File: src/rtl/traffic_controller.sv
// rtl/traffic_controller.sv - two-way traffic light FSM with per-phase dwell timing
module traffic_controller #(
  parameter int unsigned GREEN_TIME  = 5,
  parameter int unsigned YELLOW_TIME = 2,
  parameter int unsigned ALLRED_TIME = 1
) (
  input  logic       clk,
  input  logic       reset,
  output logic [2:0] NS,
  output logic [2:0] EW
);

  typedef enum logic [2:0] {
    NS_GREEN, NS_YELLOW, ALLRED_A, EW_GREEN, EW_YELLOW, ALLRED_B
  } state_t;

  localparam logic [2:0] RED    = 3'b100;
  localparam logic [2:0] YELLOW = 3'b010;
  localparam logic [2:0] GREEN  = 3'b001;

  localparam logic [7:0] GREEN_LAST  = 8'(GREEN_TIME - 1);
  localparam logic [7:0] YELLOW_LAST = 8'(YELLOW_TIME - 1);
  localparam logic [7:0] ALLRED_LAST = 8'(ALLRED_TIME - 1);

  state_t     state_q, state_d, state_next;
  logic [7:0] cnt_q, cnt_d, cnt_last;
  logic [2:0] ns_q, ns_d, ew_q, ew_d;

  always_comb begin
    cnt_last   = ALLRED_LAST;
    state_next = NS_GREEN;
    case (state_q)
      NS_GREEN:  begin cnt_last = GREEN_LAST;  state_next = NS_YELLOW; end
      NS_YELLOW: begin cnt_last = YELLOW_LAST; state_next = ALLRED_A;  end
      ALLRED_A:  begin cnt_last = ALLRED_LAST; state_next = EW_GREEN;  end
      EW_GREEN:  begin cnt_last = GREEN_LAST;  state_next = EW_YELLOW; end
      EW_YELLOW: begin cnt_last = YELLOW_LAST; state_next = ALLRED_B;  end
      ALLRED_B:  begin cnt_last = ALLRED_LAST; state_next = NS_GREEN;  end
      default:   begin cnt_last = 8'd0;        state_next = ALLRED_B;  end
    endcase
  end

  always_comb begin
    state_d = state_q;
    cnt_d   = cnt_q + 8'd1;
    if (cnt_q == cnt_last) begin
      state_d = state_next;
      cnt_d   = 8'd0;
    end
  end

  // Lamps are decoded from the next state so the lamp flops always mirror state_q.
  always_comb begin
    ns_d = RED;
    ew_d = RED;
    case (state_d)
      NS_GREEN:  ns_d = GREEN;
      NS_YELLOW: ns_d = YELLOW;
      EW_GREEN:  ew_d = GREEN;
      EW_YELLOW: ew_d = YELLOW;
      default: begin
        ns_d = RED;
        ew_d = RED;
      end
    endcase
  end

  always_ff @(posedge clk or negedge reset) begin
    if (!reset) begin
      state_q <= ALLRED_B;
      cnt_q   <= 8'd0;
      ns_q    <= RED;
      ew_q    <= RED;
    end else begin
      state_q <= state_d;
      cnt_q   <= cnt_d;
      ns_q    <= ns_d;
      ew_q    <= ew_d;
    end
  end

  assign NS = ns_q;
  assign EW = ew_q;

endmodule

File: config.mk
export PLATFORM = ihp-sg13g2
export DESIGN_NAME = traffic_controller
export DESIGN_NICKNAME = d
export VERILOG_FILES = /design/src/rtl/traffic_controller.sv
export SDC_FILE = /design/constraint.sdc
export NUM_CORES = 1
export LEC_CHECK = 0
export BUFFER_PORTS_ARGS = -buffer_cell sg13g2_buf_2
export CORE_AREA = 18 18 81 84
export DETAILED_ROUTE_END_ITERATION = 8
export DIE_AREA = 0 0 99 102
export PLACE_DENSITY = 0.6
export SYNTH_ARGS = -nofsm -noshare
export SYNTH_HDL_FRONTEND = slang
export SYNTH_SLANG_ARGS = --single-unit
File: constraint.sdc
create_clock -name clk -period 2.4 [get_ports clk]
set_input_delay 0.24 -clock clk [delete_from_list [all_inputs] [get_ports clk]]
set_output_delay 0.24 -clock clk [all_outputs]
set_load 0.02 [all_outputs]
* After elaboration in Yosys (flattened, before gate mapping)
Index checks and enable logic that the tools add are counted.
** Storage, ports and cells
- Register bits :: 17
- Bits in latches :: 0
- RAM bits :: 0
- Memory bits (read-only) :: 0
- Bits of input ports :: 2
- Output and inout bits :: 6
- Memories kept :: 0
** Operators by class
- $add $sub $neg :: 1
- Multiply operators :: 0
- Divide/modulo/power cells :: 0
- Magnitude comparators :: 0
- Eq/ne operators :: 9
- Shift operators :: 0
- Multiplexer cells :: 6
- Bitwise gates (word level) :: 0
- Reductions and logical operators :: 4
** Operator list (number)
- 3-bit one-hot mux with 2 select lines :: 3
- 3-bit one-hot mux with 5 select lines :: 1
- 3-bit by 2-bit == test with 1-bit output, second input constant :: 3
- 3-bit == test, second input constant :: 3
- 8-bit by 1-bit adder with 8-bit output, second input constant :: 1
- 8-bit == test :: 1
- 8-bit two-way mux :: 1
- 3-bit by 1-bit == test with 1-bit output, second input constant :: 2
- 3-bit logical NOT :: 2
- 2-bit OR reduction :: 2
- 3-bit two-way mux :: 1

* Longest topological paths before layout
Gate-level depths: netlist of run 1.
- Depth in word-level cells :: 7
- Gate-level depth with buffers :: 5
- Depth with buffers taken out :: 4

* Least setup slack after synthesis of run 1
Ideal clock, no wire load.
- Path type :: reg2reg
- Start :: register cnt_q[5]
- End :: register ew_q[2] (netlist: EW[2])
- Arrival time :: 880 ps
- Slack :: 1393 ps
- Cell stages (with the launch flop) :: 5
- Path buffers :: 0
- Period minus slack after synthesis :: 1007 ps
- Path through :: dfrbpq_1 nor4_2 nand3b_1 mux2_1 o21ai_1
** Between the ends
- Longest elaborated chain between the ends :: 4
- Elaborated cells between the ends (all ways) :: 5
- Those cells by class :: 3 x eq/ne; 2 x mux
** RTL lines
- start: declaration :: line 26 : logic [7:0] cnt_q, cnt_d, cnt_last;
- start signal: assignment :: line 76 : cnt_q <= cnt_d;
- 8-bit == test (*) :: line 46 : if (cnt_q == cnt_last) begin
- 3-bit two-way mux (*) :: line 46
- 3-bit == test or 3-bit by 2-bit == test with 1-bit output (tied branches) :: line 56 : case (state_d)
- 3-bit one-hot mux with 2 select lines (*) :: line 56
- end signal: assignment :: line 78 : ew_q <= ew_d;
- end: declaration :: line 27 : logic [2:0] ns_q, ns_d, ew_q, ew_d;
Mark *: on every way between the ends. The rest lies on a longest branch, timed or not.

* Worst setup path after layout of run 1
Same ends and word-level chain as after synthesis.

==> results of run 1 <==
-- layer usage --
metal	vias up	part of all wire	global-route usage
Metal5	-	0	0
Metal1	413	-	-
Metal4	0	0.028	0
Metal3	19	0.42	0.06243
Metal2	364	0.55	0.1110
-- how the worst max path moves through the flow --
stage,end,slack [ps]
5_1_grt,EW[2]$_DFF_PN1_,1180
2_1_floorplan,EW[2]$_DFF_PN1_,1390
3_3_place_gp,EW[2]$_DFF_PN1_,1320
3_5_place_dp,EW[2]$_DFF_PN1_,1270
4_1_cts,EW[2]$_DFF_PN1_,1260
6_report,EW[2]$_DFF_PN1_,1250
-- flip-flops by register name (all words and copies together) (netlist names) --
register and cells:
state_q 3, EW 3, cnt_q 8, NS 3
-- cells in the final DEF, fill, tap and decap left out, drive strengths merged --
master,instances
a22oi,1
mux2,1
and3,1
xnor2,6
o21ai,7
buf,21
nor4,3
nor3,2
nor2b,3
inv,10
nor2,8
xor2,3
nand4,4
nand3b,1
a21oi,8
nand3,7
dfrbpq,17
nand2b,2
nand2,12
a21o,4
and2,5
-- through the flow --
step           power (W)  hold slack, ps  setup slack (ps)  std cells  area (sq um)
5_1_grt        0.0005013           225.1              1180        126          1838
6_report       0.0004859           247.3              1250        126          1838
4_1_cts        0.0004887           242.6              1263        126          1838
3_5_place_dp   0.0003817           266.2              1274        118          1776
3_3_place_gp   0.0003816           266.2              1320        118          1776
2_1_floorplan  0.0003774           261.2              1393        107          1687
-- worst max-delay path, stage by stage (launching register included) --
cell and delay (ps):
dfrbpq_1 220, nor4_2 280, nand3b_1 280, mux2_1 190, o21ai_1 70
-- power by group --
| part | internal (W) | switching, W |
|---|---|---|
| registers | 0.000371 | 0 |
| logic | 0.000000923 | 0.00000352 |
| clock network | 0.0000451 | 0.0000649 |
| total | 0.000417 | 0.0000685 |
-- layout make-up --
type | instances | area share
Sequential cell | 17 | 0.4531
Multi-Input combinational cell | 78 | 0.4225
Timing Repair Buffer | 16 | 0.07009
Clock buffer | 5 | 0.02468
Inverter | 7 | 0.02073
Clock inverter | 3 | 0.008884
-- cell families after synthesis --
logic type | after synthesis
AOI/OAI and AO/OA | 20
xor gates and xnor gates | 9
buffers and inverters | 12
DFF | 17
muxes | 1
and+or+nand+nor | 48
==> flow_summary_export.csv, run 1 <==
group,metric,value,unit
grt,grt_pass1_vias,761,
die,ioPinCount,8,
finish,multi_input_area,776.6,sq um
die,coreArea,4010,sq um
yosys,ys_top_cells_by_count,"17 x dfrbpq_1, 12 x nand2_1, 8 x a21oi_1, 8 x nor2_1",
yosys,synthCells,107,
yosys,synthSimpleGateAreaFrac,0.2548,
grt,grt_util_all_layers,0.04214,
die,tapCellCount,0,
worst_hold_path,hold_class,"input port to asynchronous set/reset pin",
clock_tree,cts_tree,"done",
pwr,ir_worst_vdd,1.099,mV
finish,final_nets,127,
clock_tree,cts.sinks,17,
flow_run,drv_cap,0,
routing,route.detailed.drc,0,
timing,skew,4.334,ps
clock_tree,cts_inserted_buffers,5,
die,row_count,17,
worst_setup_path,crit_path_end_kind,"flop",
worst_setup_path,worstReg2RegStart,"cnt_q[5]$_DFF_PN0_",
worst_setup_path,start_kind,"flop",
yosys,synthMuxAreaShare,0.01075,
yosys,synth_nets,109,
finish,seqCellArea,832.8,sq um
pwr,cellPowerDensity,264.4,nW/um^2
routing,wl_per_cell,21.25,um
timing,worstMarginPinSlew,269.5,ps
yosys,postSynthAreaPerCell,15.77,sq um
finish,nFillCells,254,
timing,fin_crit_sh,0.4791,
routing,viasPerCell,6.317,
yosys,yosysSeqAreaShare,0.4936,
timing,setup_tns,0,ps
routing,drt_iter0_drc,55,
routing,drt-total-wl,2678,um
finish,antenna_cells,0,
grt,grt.overflow.total,0,
worst_setup_path,crit_fanout,7,
worst_setup_path,startpoint,"cnt_q[5]$_DFF_PN0_",
timing,max_freq,869.6,MHz
yosys,synth_compound_area_frac,0.1172,
grt,antenna_found_initial,0,
timing,drv_slew,0,
worst_setup_path,reg2reg_setup_slack,1250,ps
yosys,yosys_warnings,1,
timing,timing.final.crit_period,1150,ps
timing,hold_viol,0,
timing,setup-violations-final,0,
timing,fanout_violations,0,
yosys,synth.distinct_cells,23,
clock_tree,insertion_delay,190,ps
clock_tree,htree_levels,2,
grt,grt_start_max_net_pins,9,
yosys,syn_area,1687,sq um
yosys,synthMostInstantiatedCell,"dfrbpq_1",
yosys,yosysTopAreaCellShare,0.4936,
routing,vias,796,
place,dpl.hpwl,2026,um
yosys,synth_xor_area_frac,0.07742,
routing,route.metal4.wl,76,um
worst_setup_path,r2r_cells,4,
clock_tree,root_buffer,"buf_2",
clock_tree,clockBufferDepth,2,
yosys,yosys-top-cells-area,"dfrbpq_1 49%, nand2_1 5.2%, xnor2_1 5.2%, a21oi_1 4.3%, nand3_1 3.8%",
finish,syn_to_final_growth,8.925,%
die,die_h,102,um
worst_setup_path,cp.arrival,1220,ps
clock_tree,cts-resized-gates,0,
clock_tree,clk_pin_slew,50,ps
grt,grt_pass1_wl,4485,um
routing,dr.pass1.iters,4,
clock_tree,cts_setup_buffers,0,
yosys,synth_largest_area_cell,"dfrbpq_1",
timing,slew_headroom,0.8925,
clock_tree,ctsHoldBuffers,0,
finish,drive_gt1_frac,0.1032,
worst_setup_path,reg2reg_to,"EW[2]$_DFF_PN1_",
place,place.gp.congestion,0.4539,
timing,rsz0062_at_grt,"false",
place,portBuffers,7,
yosys,synth_flop_cell,"dfrbpq_1",
finish,fin_util,0.4584,
die,dieWidth,99,um
routing,metal2_length,1473,um
worst_setup_path,critPathKind,"flop to flop",
die,dieArea,10100,sq um
status,outcome,"completed",
routing,postRouteAntennaNets,0,
yosys,synth.ff_latch_count,17,
die,initial_core_util,0.4208,
worst_setup_path,cp_data_required_time,2470,ps
pwr,power.leakage,141.2,nW
yosys,synth_comb_area_leader,"simple AND/OR/NAND/NOR gates",
routing,wl_metal3,1127,um
(Power assumes the default switching activity.)
==> run 2: changes to the inputs <==
==> constraint.sdc (replaced) <==
create_clock -name clk -period 1.2 [get_ports clk]
set_input_delay 0.12 -clock clk [delete_from_list [all_inputs] [get_ports clk]]
set_output_delay 0.12 -clock clk [all_outputs]
set_load 0.02 [all_outputs]
==> flow_summary_export.csv, run 2 (same netlist as run 1, synthesis figures left out) <==
group,metric,value,unit
status,outcome,"completed",
place,post_dp_cell_area,1804,sq um
worst_hold_path,hold_class,"input port to asynchronous set/reset pin",
worst_setup_path,start_kind,"flop",
clock_tree,insertion_delay,190,ps
place,dpl.hpwl,2033,um
timing,fanout_violations,0,
timing,slew_headroom,0.9018,
routing,metal2_length,1443,um
finish,final_nets,134,
timing,hold_viol,0,
timing,setup-violations-final,0,
clock_tree,cts_tree,"done",
worst_setup_path,critPathSlowestCell,"dfrbpq_1",
worst_setup_path,crit_fanout,5,
pwr,power.leakage,140.1,nW
worst_setup_path,r2r_cells,6,
grt,grt_pass1_wl,4622,um
finish,syn_to_final_growth,12.69,%
worst_setup_path,critPathKind,"flop to flop",
die,ioPinCount,8,
clock_tree,htree_levels,2,
finish,antenna_cells,0,
die,initial_core_util,0.4208,
timing,fin_ws,147.1,ps
grt,grt_pass1_vias,807,
die,tapCellCount,0,
timing,setup_tns,0,ps
routing,wl_per_cell,20.21,um
finish,largest_reg_flops,8,
place,portBuffers,7,
routing,vias,785,
die,dieArea,10100,sq um
clock_tree,clk_pin_slew,60,ps
worst_setup_path,worstReg2RegStart,"cnt_q[3]$_DFF_PN0_",
worst_setup_path,cp_data_required_time,1260,ps
routing,route.detailed.drc,0,
clock_tree,root_buffer,"buf_2",
timing,drv_slew,0,
place,dpl_worst_slack,109.7,ps
worst_setup_path,startpoint,"cnt_q[3]$_DFF_PN0_",
pwr,cellPowerDensity,511.9,nW/um^2
die,dieWidth,99,um
place,place.gp.congestion,0.4540,
worst_setup_path,reg2reg_to,"EW[2]$_DFF_PN1_",
worst_setup_path,cp.arrival,1110,ps
finish,drive_gt1_frac,0.1278,
die,coreArea,4010,sq um
die,die_h,102,um
timing,worstMarginPinSlew,246.3,ps
finish,layout_commonest_cell,"dfrbpq_1",
timing,rsz0062_at_grt,"false",
routing,drt_iter0_drc,63,
worst_setup_path,crit_path_end_kind,"flop",
grt,antenna_found_initial,0,
routing,postRouteAntennaNets,0,
clock_tree,cts.sinks,17,
clock_tree,clockBufferDepth,2,
grt,grt.overflow.total,0,
worst_setup_path,path_cells,"nor4_2, buf_1, nand3b_1, buf_4, mux2_1, o21ai_1",
clock_tree,cts-resized-gates,0,
finish,top_register,"cnt_q",
flow_run,drv_cap,0,
routing,viasPerCell,5.902,
pwr,ir_worst_vdd,3.012,mV
grt,grt_util_all_layers,0.04224,
routing,wl_metal3,1164,um
grt,grt_start_max_net_pins,9,
routing,drt-total-wl,2688,um
finish,fin_area,1901,sq um
timing,max_freq,949.7,MHz
timing,fin_crit_sh,0.8775,
timing,timing.final.crit_period,1053,ps
worst_setup_path,slowest_delay,220,ps
finish,layout_common_cells,"17 x dfrbpq_1, 15 x buf_2, 12 x nand2_1, 12 x buf_1, 10 x inv_1",
clock_tree,cts_inserted_buffers,5,
die,row_count,17,
worst_setup_path,reg2reg_setup_slack,150,ps
timing,skew,9.153,ps
routing,route.metal4.wl,79,um
routing,dr.pass1.iters,4,
[run 2: cell count changes in the layout (fill, tap and decap cells not counted)]
cell / before / now
buf_1: 9 / 12
buf_2: 12 / 15
buf_4: 0 / 1
[run 2: what timing repair did]
item | in CTS | in global routing
endpoints found under the setup margin | 0 | 2
hold endpoints to repair | 0 | 0
hold buffers | 0 | 0
setup buffers | 0 | 4
[run 2: worst max path at each step]
stage / endpoint / slack, ps / cells after the start
finish: EW[2]$_DFF_PN1_ / 150 / 6
global route: state_q[1]$_DFF_PN0_ / 50 / 4
CTS: EW[2]$_DFF_PN1_ / 70 / 4
detailed placement: EW[2]$_DFF_PN1_ / 110 / 4
global placement: EW[2]$_DFF_PN1_ / 160 / 4
floorplan: EW[2]$_DFF_PN1_ / 190 / 4
[run 2: area by class of cell]
| cell class | instances | area (sq um) |
|---|---|---|
| multi-input combinational | 78 | 776.6 |
| inverter | 7 | 38.10 |
| fill | 238 | 2108 |
| clock buffer | 5 | 45.36 |
| clock inverter | 3 | 16.33 |
| sequential | 17 | 832.8 |
| timing repair buffer | 23 | 192.3 |
[run 2: routing by layer]
layer   up-vias  share of wire  global-route usage
Metal1      424              -                   -
Metal2      342           0.54              0.1067
Metal3       19           0.43             0.06615
Metal4        0          0.029                   0
Metal5        -              0                   0
[run 2: where the power goes]
group | switching [W] | internal, W
combinational | 0.00000714 | 0.00000184
sequential | 0 | 0.000742
clock | 0.000132 | 0.0000902
[run 2: critical path, delay by kind of cell (launching register included)]
kind / cells / cell delay, ps
simple gates: 2 / 290
flops: 1 / 220
buf+inv: 2 / 220
mux: 1 / 120
compound gates: 1 / 70
[run 2: through the flow]
stage,cells,utilization,hold WS [ps],total power [W]
floorplan,107,-,217.0,0.0007549
global placement,121,0.4498,278.0,0.0007632
detailed placement,121,0.4498,282.8,0.0007635
CTS,129,0.4652,111.3,0.0009806
global route,133,0.4742,98.81,0.001003
finish,133,0.4742,115.3,0.0009734
==> run 3: changes to the inputs <==
--- a/config.mk
+++ b/config.mk
@@ -5,11 +5,13 @@
 export SDC_FILE = /design/constraint.sdc
 export NUM_CORES = 1
 export LEC_CHECK = 0
+export ABC_AREA = 1
 export BUFFER_PORTS_ARGS = -buffer_cell sg13g2_buf_2
 export CORE_AREA = 18 18 81 84
+export CTS_BUF_LIST = sg13g2_buf_2 sg13g2_buf_4 sg13g2_buf_8
 export DETAILED_ROUTE_END_ITERATION = 8
 export DIE_AREA = 0 0 99 102
-export PLACE_DENSITY = 0.6
+export PLACE_DENSITY = 0.52
 export SYNTH_ARGS = -nofsm -noshare
 export SYNTH_HDL_FRONTEND = slang
 export SYNTH_SLANG_ARGS = --single-unit
==> flow_summary_export.csv, run 3 <==
group,metric,value,unit
status,outcome,"completed",
timing,drv_slew,0,
grt,grt.overflow.total,0,
worst_setup_path,cp.arrival,1210,ps
finish,top_register,"cnt_q",
grt,grt_start_max_net_pins,9,
finish,fin_area,1615,sq um
clock_tree,cts_tree,"done",
yosys,synth_nets,87,
yosys,synth.distinct_cells,14,
yosys,yosys_warnings,1,
grt,grt_util_all_layers,0.03129,
pwr,intPower,0.0008348,W
yosys,ys_top_cells_by_count,"17 x dfrbpq_1, 15 x inv_1, 11 x nor2_1",
yosys,synth_largest_area_cell,"dfrbpq_1",
worst_setup_path,path_cells,"xor2_1, nand2_1, nand2_1, nor2b_2, nand2_2, nand2_1, nand2_2, buf_4, nor2b_2",
worst_setup_path,cp_data_required_time,1280,ps
pwr,ir_worst_vdd,3.679,mV
die,tapCellCount,0,
worst_setup_path,path_depth,9,
timing,max_freq,885.2,MHz
clock_tree,cts.sinks,17,
yosys,synth.ff_latch_count,17,
grt,grt_pass1_wl,3182,um
yosys,yosysSeqAreaShare,0.5900,
finish,drive_gt1_frac,0.2569,
pwr,combPwrFrac,0.009,
yosys,yosysTopAreaCellShare,0.5900,
yosys,synth_flop_cell,"dfrbpq_1",
worst_setup_path,critPathSlowestCell,"dfrbpq_1",
yosys,synthMostInstantiatedCell,"dfrbpq_1",
clock_tree,clk_pin_slew,50,ps
timing,hold_viol,0,
place,dpl.hpwl,1401,um
worst_setup_path,reg2reg_to,"NS[0]$_DFF_PN0_",
timing,worstMarginPinSlew,232.1,ps
die,die_h,102,um
finish,antenna_cells,0,
timing,fanout_violations,0,
routing,dr.pass1.iters,4,
yosys,syn_area,1412,sq um
worst_setup_path,start_kind,"flop",
clock_tree,root_buffer,"buf_2",
die,ioPinCount,8,
worst_setup_path,cp_common_cell,"nand2_1",
finish,final_nets,110,
finish,largest_reg_flops,8,
timing,timing.final.crit_period,1130,ps
worst_setup_path,worstReg2RegStart,"state_q[1]$_DFF_PN0_",
timing,rsz0062_at_grt,"true",
finish,layout_common_cells,"18 x inv_1, 16 x dfrbpq_1, 12 x buf_2",
place,post_dp_cell_area,1511,sq um
pwr,cellPowerDensity,602.6,nW/um^2
timing,hold_slack,156.0,ps
die,coreArea,4010,sq um
pwr,clock_power_share,0.227,
routing,drt_iter0_drc,50,
place,portBuffers,7,
worst_setup_path,crit_fanout,4,
pwr,switching_power,0.0001382,W
worst_setup_path,reg2reg_setup_slack,70,ps
place,dpl_worst_slack,81.98,ps
grt,antenna_found_initial,0,
pwr,seqPwrFrac,0.763,
clock_tree,cts_inserted_buffers,5,
clock_tree,ctsHoldBuffers,0,
clock_tree,insertion_delay,190,ps
finish,syn_to_final_growth,14.40,%
worst_setup_path,critical_path_buf_inv_count,1,
routing,wl_per_cell,17.58,um
timing,skew,5.654,ps
yosys,postSynthAreaPerCell,16.61,sq um
timing,slew_headroom,0.9074,
routing,viasPerCell,5.000,
clock_tree,htree_levels,2,
clock_tree,clockBufferDepth,2,
routing,route.detailed.drc,0,
worst_setup_path,crit_path_end_kind,"flop",
timing,setup-violations-final,0,
die,row_count,17,
worst_setup_path,crit_family,"simple AND/OR/NAND/NOR gates",
grt,grt_pass1_vias,536,
pwr,power.leakage,155.7,nW
timing,fin_ws,70.29,ps
worst_hold_path,hold_class,"input port to asynchronous set/reset pin",
pwr,switching_share,0.1420,
routing,drt-total-wl,1916,um
yosys,synthCells,85,
worst_setup_path,slowest_delay,210,ps
timing,fin_crit_sh,0.9414,
pwr,power,0.0009731,W
flow_run,drv_cap,0,
die,dieWidth,99,um
routing,vias,545,
finish,layout_commonest_cell,"inv_1",
die,dieArea,10100,sq um
routing,postRouteAntennaNets,0,
die,initial_core_util,0.3520,
yosys,yosys-top-cells-area,"dfrbpq_1 59%, inv_1 5.8%, nor2_1 5.7%, nand2_1 5.1%, xor2_1 4.1%",
worst_setup_path,r2r_cells,9,
worst_setup_path,critPathKind,"flop to flop",
place,place.gp.congestion,0.4722,
timing,setup_tns,0,ps
==> run 3: cell families after synthesis <==
family	after synthesis	share of synthesized area
buf+inv	17	0.06812
xor+xnor	6	0.06170
compound gates	3	0.01928
flops	17	0.5900
simple gates	42	0.2609
==> run 3: how the worst max path moves through the flow <==
stage,start,endpoint,slack [ps]
after floorplan,state_q[0]$_DFF_PN1_,EW[2]$_DFF_PN1_,150
after global placement,state_q[0]$_DFF_PN1_,EW[2]$_DFF_PN1_,90
after detailed placement,state_q[0]$_DFF_PN1_,EW[2]$_DFF_PN1_,80
after CTS,state_q[0]$_DFF_PN1_,EW[0]$_DFF_PN0_,50
after global routing,state_q[0]$_DFF_PN1_,EW[0]$_DFF_PN0_,-30
final,state_q[1]$_DFF_PN0_,NS[0]$_DFF_PN0_,70
==> run 3: cell type report <==
type,count,area (sq um)
fillers,257,2395
flip-flops and latches,17,834.6
multi-input cells,51,486.3
repair buffers,16,136.1
inverters,17,96.16
clock buffers,5,45.36
clock inverters,3,16.33
==> run 3: worst reg2reg max path, stage delays in order (launching register included) <==
cell and delay (ps):
dfrbpq_1 210, xor2_1 150, nand2_1 70, nand2_1 40
nor2b_2 140, nand2_2 90, nand2_1 60, nand2_2 80
buf_4 100, nor2b_2 80
==> run 3: power groups by stage <==
stage,clock network [W],registers (W),logic (W)
6_report,0.000221,0.000743,0.00000924
2_1_floorplan,0,0.000755,0.00000000796
3_5_place_dp,0,0.000754,0.00000950
3_3_place_gp,0,0.000754,0.00000943
5_1_grt,0.000258,0.000740,0.0000103
4_1_cts,0.000228,0.000742,0.00000942
==> run 3: timing repair <==
item | 4_1_cts | 5_1_grt
resized for setup | 0 | 2
setup buffers | 0 | 4
endpoints found under the setup margin | 0 | 5
endpoints found under the hold margin | 0 | 0
==> run 3: metal layers <==
metal | vias to the layer above | share of wire | GRT usage | wire, um
Metal1 | 316 | - | - | -
Metal2 | 227 | 0.59 | 0.07992 | 1140
Metal3 | 2 | 0.40 | 0.04831 | 774
Metal4 | 0 | 0.0010 | 0 | 2
Metal5 | - | 0 | 0 | 0
==> run 3: stage by stage <==
step / util / cells
2_1_floorplan: - / 85
3_3_place_gp: 0.3769 / 97
3_5_place_dp: 0.3769 / 97
4_1_cts: 0.3923 / 105
5_1_grt: 0.4027 / 109
6_report: 0.4027 / 109
